$ cat src/rtl/morse_pkg.sv
// morse_pkg: shared state encoding and timing defaults for the Morse player
package morse_pkg;
    typedef enum logic [2:0] {IDLE, MARK, GAP, LGAP, DONE} state_t;
    localparam int DOT_UNITS = 1;
    localparam int DEF_DASH_UNITS = 3;
    localparam int DEF_LGAP_UNITS = 3;
    localparam int DEF_MAX_LEN = 5;
endpackage

$ cat src/rtl/morse_unit_counter.sv
// morse_unit_counter: counts unit ticks toward a target, flags the terminating tick
module morse_unit_counter #(
    parameter int W = 2
) (
    input  logic         clk,
    input  logic         rst,
    input  logic         load,
    input  logic         tick,
    input  logic [W-1:0] target,
    output logic         hit
);
    logic [W-1:0] count;
    assign hit = tick && ({1'b0, count} + (W+1)'(1) >= {1'b0, target});
    // clear on load, otherwise count ticks and saturate instead of wrapping
    always_ff @(posedge clk) begin
        if (!rst || load) count <= '0;
        else if (tick && count != '1) count <= count + W'(1);
    end
endmodule

$ cat src/rtl/morse_tx_player.sv
// morse_tx_player: plays one latched Morse letter on led_out, paced by UnitTick
module morse_tx_player
    import morse_pkg::*;
#(
    parameter int MAX_LEN    = DEF_MAX_LEN,
    parameter int DASH_UNITS = DEF_DASH_UNITS,
    parameter int LGAP_UNITS = DEF_LGAP_UNITS
) (
    input  logic               clk,
    input  logic               rst,
    input  logic               start,
    input  logic [MAX_LEN-1:0] pattern,
    input  logic [2:0]         length,
    input  logic               abort,
    input  logic               UnitTick,
    output logic               led_out,
    output logic               busy,
    output logic               done
);
    localparam int CW = $clog2(((DASH_UNITS > LGAP_UNITS) ? DASH_UNITS : LGAP_UNITS) + 1);
    state_t state, next;
    logic [MAX_LEN-1:0] pat_q;
    logic [2:0] len_q, idx, len_c;
    logic [CW-1:0] target;
    logic hit, accept, last, led_d, busy_d, done_d;
    assign accept = state == IDLE && start && !abort;
    assign last = idx == len_q - 3'd1;
    assign len_c = (length > 3'(MAX_LEN)) ? 3'(MAX_LEN) : length;
    // unit budget for the current state; dot/dash picked by the current element bit
    always_comb begin
        target = (state == MARK && pat_q[idx]) ? CW'(DASH_UNITS) :
                 (state == LGAP) ? CW'(LGAP_UNITS) : CW'(DOT_UNITS);
    end
    morse_unit_counter #(.W(CW)) u_cnt (
        .clk(clk), .rst(rst), .load(next != state), .tick(UnitTick),
        .target(target), .hit(hit)
    );
    // state and registered outputs
    always_ff @(posedge clk) begin
        if (!rst) begin
            state <= IDLE;
            led_out <= 1'b0;
            busy <= 1'b0;
            done <= 1'b0;
        end else begin
            state <= next;
            led_out <= led_d;
            busy <= busy_d;
            done <= done_d;
        end
    end
    // next-state: abort beats every tick, start only honoured in IDLE
    always_comb begin
        next = state;
        unique case (state)
            IDLE: next = accept ? ((len_c == 3'd0) ? DONE : MARK) : IDLE;
            MARK: next = abort ? IDLE : hit ? (last ? LGAP : GAP) : MARK;
            GAP:  next = abort ? IDLE : hit ? MARK : GAP;
            LGAP: next = abort ? IDLE : hit ? DONE : LGAP;
            DONE: next = IDLE;
            default: next = IDLE;
        endcase
    end
    // outputs derived from the upcoming state so they register in step with it
    always_comb begin
        led_d = next == MARK;
        busy_d = next != IDLE;
        done_d = next == DONE;
    end
    // letter latch and element index, which moves on only when a mark ends
    always_ff @(posedge clk) begin
        if (!rst) begin
            pat_q <= '0;
            len_q <= '0;
            idx <= '0;
        end else if (accept) begin
            pat_q <= pattern;
            len_q <= len_c;
            idx <= '0;
        end else if (state == MARK && (next == GAP || next == LGAP)) begin
            idx <= idx + 3'd1;
        end
    end
endmodule

$ cat config.mk
export PLATFORM = asap7
export DESIGN_NAME = morse_tx_player
export DESIGN_NICKNAME = d
export VERILOG_FILES = /design/src/rtl/morse_pkg.sv /design/src/rtl/morse_unit_counter.sv /design/src/rtl/morse_tx_player.sv
export SDC_FILE = /design/constraint.sdc
export NUM_CORES = 1
export LEC_CHECK = 0
export BUFFER_PORTS_ARGS = -buffer_cell BUFx2_ASAP7_75t_R
export CORE_UTILIZATION = 30
export CORNER = BC
export CTS_CLUSTER_SIZE = 20
export DETAILED_ROUTE_END_ITERATION = 10
export PLACE_DENSITY = 0.46
export SYNTH_ARGS = -nofsm -noshare
export SYNTH_HDL_FRONTEND = slang
export SYNTH_SLANG_ARGS = --single-unit
$ cat constraint.sdc
# times in ps, capacitances in fF
create_clock -name clk -period 465 [get_ports clk]
set_input_delay 93 -clock clk [delete_from_list [all_inputs] [get_ports clk]]
set_output_delay 93 -clock clk [all_outputs]
set_load 2 [all_outputs]
==> impl_metrics.yaml, run 1 <==
clocking:
  post-cts-setup-buffer-count: 0
  cts_root_buf: "BUFx2"
  clk_latency_ps: 34
  cts_hold_buf: 0
  ctsResizeCount: 0
  clockBufferDepth: 2
  h-tree-depth: 1
  clock-sinks: 18
  cts-buffers-inserted: 3
  cts_tree: "built"
  cts.clk_slew.worst_paths_ps: 24
global_route:
  grt_pass1_vias: 1161
  grt_max_degree: 17
  grt.total_usage_pct: 4.55
  overflow: 0
  grt_pass1_wl_um: 513
sta:
  finalCriticalPeriod_ps: 237
  hold_violations: 0
  slew_headroom_pct: 70.4
  fin_crit_sh_pct: 51.0
  grt_setup_unrepaired: "false"
  finalSetupTns_ps: 0
  setup_viol_count_final: 0
  tightestPinTransition_ps: 94.6
  max_freq_ghz: 4.22
  skew_ps: 2.32
  slew_violations: 0
drt:
  first_pass_iters: 2
  wl_per_cell_um: 1.55
  drt-total-wl_um: 313
  vias_per_cell: 6.12
  drt-initial-drc-count: 29
  vias: 1236
  drc_errors: 0
  final_antenna_net_count: 0
yosys:
  synth_nets: 149
  yosysWarnings: 1
  ys_types: 32
  synth_area_per_cell_um2: 0.123
  syn_area_um2: 16.7
  seq_area_frac_synth_pct: 31.4
  syn_inst: 136
  synth_seq_cells: 18
place:
  place_congestion: 0.489
  port_buffers: 15
  dp_hpwl_um: 236
layout:
  drive_gt1_share_pct: 41.2
  fin_nets: 162
  diodes: 0
  area_growth_syn_to_layout_pct: 13.8
worst_setup_path:
  crit_fanout: 16
  timing.reg2reg.worst_path_depth: 5
  worstPathRequired_ps: 491
  worstSetupPathType: "input pin to flip-flop"
  worst-r2r-setup-slack_ps: 240
  r2r-start: "state[1]"
  rr_endpoint: "u_cnt.count[0]"
  cp-end-kind: "flip-flop"
  cp-start-kind: "input pin"
  crit_start: "abort"
  critical_path_arrival_ps: 263
pwr:
  fin_total_pwr_uw: 124
  peakVddDrop_v: 0.00132
  power_density_nw_per_um2: 6500
  leakage_nw: 11.5
floorplan:
  coreArea_um2: 53.9
  rows: 27
  die_area_um2: 89.7
  start_util_pct: 31.0
  die_x_um: 9.47
  num_io_pins: 16
  die_h_um: 9.47
min_path:
  min_delay_path_depth: 2
  min_to: "pat_q[4]"
  min_from: "pat_q[4]"
  hp-class: "flip-flop to flip-flop"
run_status:
  status: "finished, final reports clean"
job:
  maxCapViolations: 0
==> sequential cells by signal (all words and copies together), names as in the netlist <==
name         count
state            2
u_cnt.count      2
idx              3
len_q            3
busy             1
pat_q            5
led_out          1
done             1
==> worst max-delay path by stage <==
| stage | endpoint | slack, ps |
|---|---|---|
| 6_report | u_cnt.count[0] | 228 |
| 5_1_grt | u_cnt.count[0] | 223 |
| 4_1_cts | u_cnt.count[0] | 229 |
| 3_5_place_dp | u_cnt.count[0] | 187 |
| 3_3_place_gp | u_cnt.count[0] | 189 |
| 2_1_floorplan | u_cnt.count[0] | 241 |
==> report_power, final <==
part / switching, mW / leakage [nW] / internal, mW / total [mW]
combinational: 0.0123 / 8.39 / 0.0133 / 0.0256
clock: 0.0195 / 0.217 / 0.0139 / 0.0334
sequential: 0.00285 / 2.94 / 0.0619 / 0.0647
==> per-layer routing <==
metal	vias up	GRT usage [%]	wire, µm
M2	648	10.0	132
M6	0	0	0
M1	504	-	-
M3	70	8.70	143
M5	0	1.64	13
M4	14	1.80	24
M7	-	0	0
==> through the flow <==
stage | hold WS [ps] | setup slack (ps) | cells | util (%) | instance area (µm²)
floorplan | 50.6 | 241 | 136 | - | 16.7
global placement | 52.3 | 189 | 198 | 34.7 | 18.7
detailed placement | 52.6 | 187 | 198 | 34.7 | 18.7
CTS | 53.4 | 229 | 202 | 35.3 | 19.0
global route | 54.7 | 223 | 202 | 35.3 | 19.0
finish | 53.0 | 228 | 202 | 35.3 | 19.0
==> cell usage after synthesis <==
cell type / number / area share, %
AND2x2: 12 / 6.3
AND3x1: 11 / 5.7
AND4x1: 2 / 1.2
AND5x1: 1 / 0.70
AO21x1: 4 / 2.1
AO21x2: 1 / 0.61
AO221x1: 1 / 0.87
AO22x2: 1 / 0.87
AO31x2: 2 / 2.8
AO32x2: 1 / 0.78
AOI22x1: 1 / 0.87
BUFx2: 4 / 1.7
BUFx4f: 1 / 0.70
BUFx6f: 2 / 1.7
DFFHQNx1: 18 / 31
INVx1: 15 / 3.9
INVx3: 1 / 0.44
NAND2x1: 13 / 6.8
NOR2x1: 3 / 1.6
OA211x2: 9 / 6.3
OA21x2: 8 / 4.9
OA221x2: 1 / 1.4
OA31x2: 1 / 1.3
OA33x2: 1 / 0.87
OAI21x1: 6 / 4.2
OAI22x1: 1 / 0.87
OR2x2: 2 / 1.0
OR3x1: 7 / 3.7
OR4x1: 3 / 1.8
OR5x1: 1 / 0.70
XNOR2x2: 1 / 0.96
XOR2x2: 1 / 0.96
==> cell usage in the layout, fill, tap and decap left out, types with 2 or more instances in the layout <==
cell / n
DFFHQNx1: 18
OR4x1: 3
NAND2x1: 13
OAI21x1: 6
AND2x2: 12
OA21x2: 8
AO31x2: 2
INVx1: 15
AND4x1: 2
OA211x2: 9
AO21x1: 4
NOR2x1: 3
OR2x2: 2
BUFx2: 18
OR3x1: 7
AND3x1: 11
==> cell type report <==
class / instances / area, µm²
Sequential cell: 18 / 5.25
Inverter: 16 / 0.729
Clock buffer: 4 / 0.335
Multi-Input combinational cell: 95 / 10.1
Fill cell: 272 / 34.9
Timing Repair Buffer: 15 / 1.09
Tap cell: 54 / 1.57
==> critical path, stage by stage <==
cell and delay (ps):
BUFx2 13, INVx1 12, NAND2x1 14, OR3x1 50, AND5x1 41, AND4x1 23, OA21x2 16
==> cells by family after synthesis <==
| logic type | after synthesis | share of synthesized area [%] |
|---|---|---|
| flip-flops | 18 | 31.4 |
| XOR/XNOR | 2 | 1.92 |
| AND/OR/NAND/NOR | 55 | 29.5 |
| buffers and inverters | 23 | 8.54 |
| AO/OA/AOI/OAI | 38 | 28.7 |
Power figures use the tool's default switching activity.
==> run 2: changes to the inputs <==
- ABC_AREA: unset -> 1
- clock period: 465 -> 238 ps (I/O delays scaled with it)
==> impl_metrics.yaml, run 2 <==
global_route:
  grt_pass1_wl_um: 499
  grt.total_usage_pct: 4.49
  grt_pass1_vias: 1128
  overflow: 0
  grt_max_degree: 13
worst_setup_path:
  cp-end-kind: "flip-flop"
  worstSetupPathType: "flip-flop to flip-flop"
  r2r-start: "idx[0]"
  crit_fanout: 8
  cp-start-kind: "flip-flop"
  worst-r2r-setup-slack_ps: 12
  rr_endpoint: "idx[2]"
  crit_start: "idx[0]"
  critical_path_arrival_ps: 254
  worstPathRequired_ps: 265
  timing.reg2reg.worst_path_depth: 12
  crit_end: "idx[2]"
clocking:
  clk_latency_ps: 34
  post-cts-setup-buffer-count: 0
  clock-sinks: 18
  cts_hold_buf: 0
  ctsResizeCount: 0
  cts_root_buf: "BUFx2"
  cts_tree: "built"
  cts-buffers-inserted: 3
  clockBufferDepth: 2
  cts.clk_slew.worst_paths_ps: 25
  h-tree-depth: 1
layout:
  stdcell_count: 214
  largest_register_ff_count: 5
  area_growth_syn_to_layout_pct: 16.8
  stdcell_area_um2: 19.8
  fill_cells: 263
  largestRegisters: "pat_q (5), idx (3), len_q (3)"
  largest_register: "pat_q"
  final_cell_mix: "INVx1, DFFHQNx1, BUFx2"
  fin_nets: 174
  drive_gt1_share_pct: 33.8
  diodes: 0
  final_common_cell: "INVx1"
place:
  place_congestion: 0.503
  port_buffers: 15
  dp.cells: 210
  post_dp_cell_area_um2: 19.5
  dp_hpwl_um: 248
floorplan:
  rows: 27
  start_util_pct: 31.3
  num_io_pins: 16
  die_h_um: 9.52
  die_area_um2: 90.7
  die_x_um: 9.52
  coreArea_um2: 54.3
drt:
  wl_m4_um: 19
  drt-total-wl_um: 297
  wl_per_cell_um: 1.39
  vias: 1153
  first_pass_iters: 2
  routed.top_layer: "M5"
  drc_errors: 0
  m3_length_um: 141
  drt-initial-drc-count: 5
  vias_per_cell: 5.39
  final_antenna_net_count: 0
  m2_length_um: 125
yosys:
  seq_area_frac_synth_pct: 30.9
  syn_inst: 142
  synth_common_cells: "INVx1, DFFHQNx1, AOI21x1, OA21x2, OAI21x1"
  synth_seq_cells: 18
  yosys_most_used_dff: "DFFHQNx1"
  synth_top_area_cell: "DFFHQNx1"
  synth_top_area_share_pct: 30.9
  synth_nets: 155
  yosysWarnings: 1
  syn_area_um2: 17.0
  synth_area_per_cell_um2: 0.120
  async_flop_share_pct: 0
  ys_types: 27
  ys_top_cells_by_area: "DFFHQNx1, AOI21x1, OAI21x1"
  synth.most_common_cell: "INVx1"
sta:
  slew_headroom_pct: 81.1
  hold_violations: 0
  max_freq_ghz: 4.42
  finalSetupTns_ps: 0
  skew_ps: 2.87
  grt_setup_unrepaired: "false"
  tightestPinTransition_ps: 60.6
  fin_crit_sh_pct: 95.1
  slew_violations: 0
  finalCriticalPeriod_ps: 226
  fin_hold_ws_ps: 26.1
  setup_viol_count_final: 0
run_status:
  status: "finished, final reports clean"
job:
  maxCapViolations: 0
pwr:
  power_density_nw_per_um2: 12300
  leakage_nw: 11.9
  peakVddDrop_v: 0.00211
min_path:
  min_delay_path_depth: 2
  hp-class: "input pin to flip-flop"
-- run 2: metrics by stage --
stage	worst slack [ps]	total power, mW	util [%]
floorplan	31.3	0.173	-
global placement	13.1	0.183	35.9
detailed placement	10.3	0.183	35.9
CTS	12.1	0.246	36.5
global route	3.26	0.252	36.5
finish	11.6	0.244	36.5
-- run 2: cell type report --
class                           count  area [µm²]  share of cell area, %
Clock buffer                        4       0.335                   1.69
Inverter                           33        1.62                   8.16
Multi-Input combinational cell     87        9.71                   48.9
Sequential cell                    18        5.25                   26.5
Tap cell                           54        1.57                   7.94
Timing Repair Buffer               18        1.36                   6.83
-- run 2: how the worst min path moves through the flow --
stage,from,to,slack (ps)
global placement,len_q[0],len_q[0],45
global route,length[1],len_q[1],25
finish,length[1],len_q[1],26
detailed placement,len_q[0],len_q[0],45
CTS,length[1],len_q[1],26
floorplan,len_q[2],len_q[2],41
-- run 2: power breakdown --
part / switching [mW] / internal [mW]
sequential: 0.00571 / 0.121
clock: 0.0388 / 0.0272
combinational: 0.0275 / 0.0236
-- run 2: cell families after synthesis --
logic type | synth area share, %
AOI/OAI and AO/OA | 29.6
xor gates and xnor gates | 2.83
and+or+nand+nor | 24.7
DFF | 30.9
buffers and inverters | 11.9
-- run 2: worst max-delay path, stage by stage (launching register included) --
cell and delay, ps:
DFFHQNx1 65, INVx8 15, NOR2x2 12, INVx2 6
NAND2x1 10, AOI21x1 9, OAI21x1 11, AOI21x1 16
NAND2x2 19, INVx2 10, NAND2x2 12, OA21x2 18
OA21x2 15
-- run 2: layer usage --
metal	global-route usage, %	vias up
M1	-	494
M2	10.2	610
M3	8.15	37
M4	2.02	12
M5	1.63	0
M6	0	0
M7	0	-
==> run 3: changes to the inputs <==
- PLACE_DENSITY: 0.46 -> 0.61
- SETUP_SLACK_MARGIN: unset -> 20.0
==> impl_metrics.yaml, run 3 (synthesized netlist as in run 2, its figures left out) <==
sta:
  fin_crit_sh_pct: 88.3
  fin_hold_ws_ps: 27.1
  hold_violations: 0
  skew_ps: 2.70
  finalCriticalPeriod_ps: 210
  tightestPinTransition_ps: 38.8
  slew_headroom_pct: 87.9
  finalSetupTns_ps: 0
  grt_setup_unrepaired: "true"
  worst_slack_ps: 27.8
  setup_viol_count_final: 0
  slew_violations: 0
  max_freq_ghz: 4.76
pwr:
  leakage_nw: 12.7
  clkPwrFrac_pct: 26.4
  seq_power_share_pct: 52.1
  netSwitchingFraction_pct: 28.8
  p_int_uw: 173
  comb_power_share_pct: 21.5
  power.switching_uw: 70.1
  peakVddDrop_v: 0.00220
  power_density_nw_per_um2: 11900
drt:
  m3_length_um: 131
  drt-total-wl_um: 265
  routed.top_layer: "M5"
  wl_per_cell_um: 1.21
  drt-initial-drc-count: 43
  final_antenna_net_count: 0
  wl_m4_um: 8
  first_pass_iters: 2
  drc_errors: 0
  vias: 1149
  vias_per_cell: 5.25
  m2_length_um: 107
worst_setup_path:
  cp_common_cell: "OAI21x1"
  worstPathRequired_ps: 264
  critical_path_arrival_ps: 236
  critical_path_buf_inv_count: 1
  cp-start-kind: "flip-flop"
  worstSetupPathType: "flip-flop to flip-flop"
  worst_path_max_delay_cell: "DFFHQNx2"
  crit_chain: "BUFx6f -> OAI21x1 -> NOR2x1 -> OAI21x1 -> AOI21x1 -> OAI21x1 -> NAND3x1 -> AOI21x1 -> AND2x4 -> NOR2x2 -> NAND2x2"
  worst-r2r-setup-slack_ps: 28
  crit_fanout: 4
  max_stage_delay_ps: 60
  cpLargestDelayFamily: "compound AO/OA/AOI/OAI gates"
  cp-end-kind: "flip-flop"
layout:
  largestRegisters: "pat_q (5), idx (3), len_q (3)"
  area_growth_syn_to_layout_pct: 19.9
  largest_register_ff_count: 5
  fin_nets: 179
  stdcell_area_um2: 20.4
  final_common_cell: "INVx1"
  final_cell_mix: "INVx1, BUFx2, DFFHQNx1"
  fill_cells: 285
  diodes: 0
  largest_register: "pat_q"
  drive_gt1_share_pct: 37.0
global_route:
  grt.total_usage_pct: 3.84
  grt_pass1_vias: 1126
  overflow: 0
  grt_max_degree: 13
  grt_pass1_wl_um: 448
floorplan:
  die_h_um: 9.52
  die_area_um2: 90.7
  coreArea_um2: 54.3
  num_io_pins: 16
  start_util_pct: 31.3
  die_x_um: 9.52
  rows: 27
job:
  maxCapViolations: 0
clocking:
  cts_hold_buf: 0
  cts.clk_slew.worst_paths_ps: 24
  cts_tree: "built"
  clockBufferDepth: 2
  cts-buffers-inserted: 3
  cts_root_buf: "BUFx2"
  clk_latency_ps: 34
  h-tree-depth: 1
  clock-sinks: 18
place:
  port_buffers: 15
  post-place-ws_ps: 12.3
  dp_hpwl_um: 224
  post_dp_cell_area_um2: 19.5
  place_congestion: 0.485
min_path:
  hp-class: "input pin to flip-flop"
run_status:
  status: "finished, final reports clean"
run 3: cell count changes in the layout (fill, tap and decap cells not counted):
cell,change
BUFx3,+4
BUFx6f,+1
DFFHQNx1,-2
DFFHQNx2,+2
run 3: area by class of cell:
class | instances | area, µm² | share of cell area [%]
multi-input combinational | 87 | 9.71 | 47.7
inverter | 33 | 1.62 | 7.95
timing repair buffer | 23 | 1.85 | 9.09
clock buffer | 4 | 0.335 | 1.65
sequential | 18 | 5.28 | 25.9
tap | 54 | 1.57 | 7.73
run 3: per-layer routing:
metal / GRT usage (%) / vias up
M7: 0 / -
M6: 0 / 0
M5: 2.59 / 0
M4: 0.413 / 14
M3: 7.55 / 29
M2: 8.16 / 602
M1: - / 504
run 3: final timing paths:
kind	from	to	cells past startpoint
setup / recovery	idx[0]	busy	11
hold / removal	length[1]	len_q[1]	2
setup reg to reg	idx[0]	busy	11
hold reg to reg	len_q[2]	len_q[2]	1
run 3: worst register-to-register path: stages (launching register included):
cell      delay [ps]
DFFHQNx2          60
BUFx6f            20
OAI21x1           10
NOR2x1            10
OAI21x1           11
AOI21x1            9
OAI21x1           19
NAND3x1           11
AOI21x1           17
AND2x4            18
NOR2x2             8
NAND2x2            8
run 3: timing repair:
action,CTS,global route
hold endpoints to repair,0,0
gates resized for setup,1,2
endpoints found under the setup margin,4,4
setup buffers,0,5
pin swaps,0,4
run 3: power groups by stage:
stage | sequential (mW) | clock, mW | combinational (mW)
floorplan | 0.130 | 0 | 0.0423
global placement | 0.131 | 0 | 0.0509
detailed placement | 0.131 | 0 | 0.0509
CTS | 0.127 | 0.0652 | 0.0510
global route | 0.127 | 0.0680 | 0.0548
finish | 0.127 | 0.0643 | 0.0522
run 3: metrics by stage:
| step | total power [mW] | instances | util [%] |
|---|---|---|---|
| 6_report | 0.243 | 219 | 37.5 |
| 5_1_grt | 0.250 | 219 | 37.5 |
| 4_1_cts | 0.243 | 214 | 36.6 |
| 3_5_place_dp | 0.182 | 210 | 35.9 |
| 3_3_place_gp | 0.182 | 210 | 35.9 |
| 2_1_floorplan | 0.173 | 142 | - |
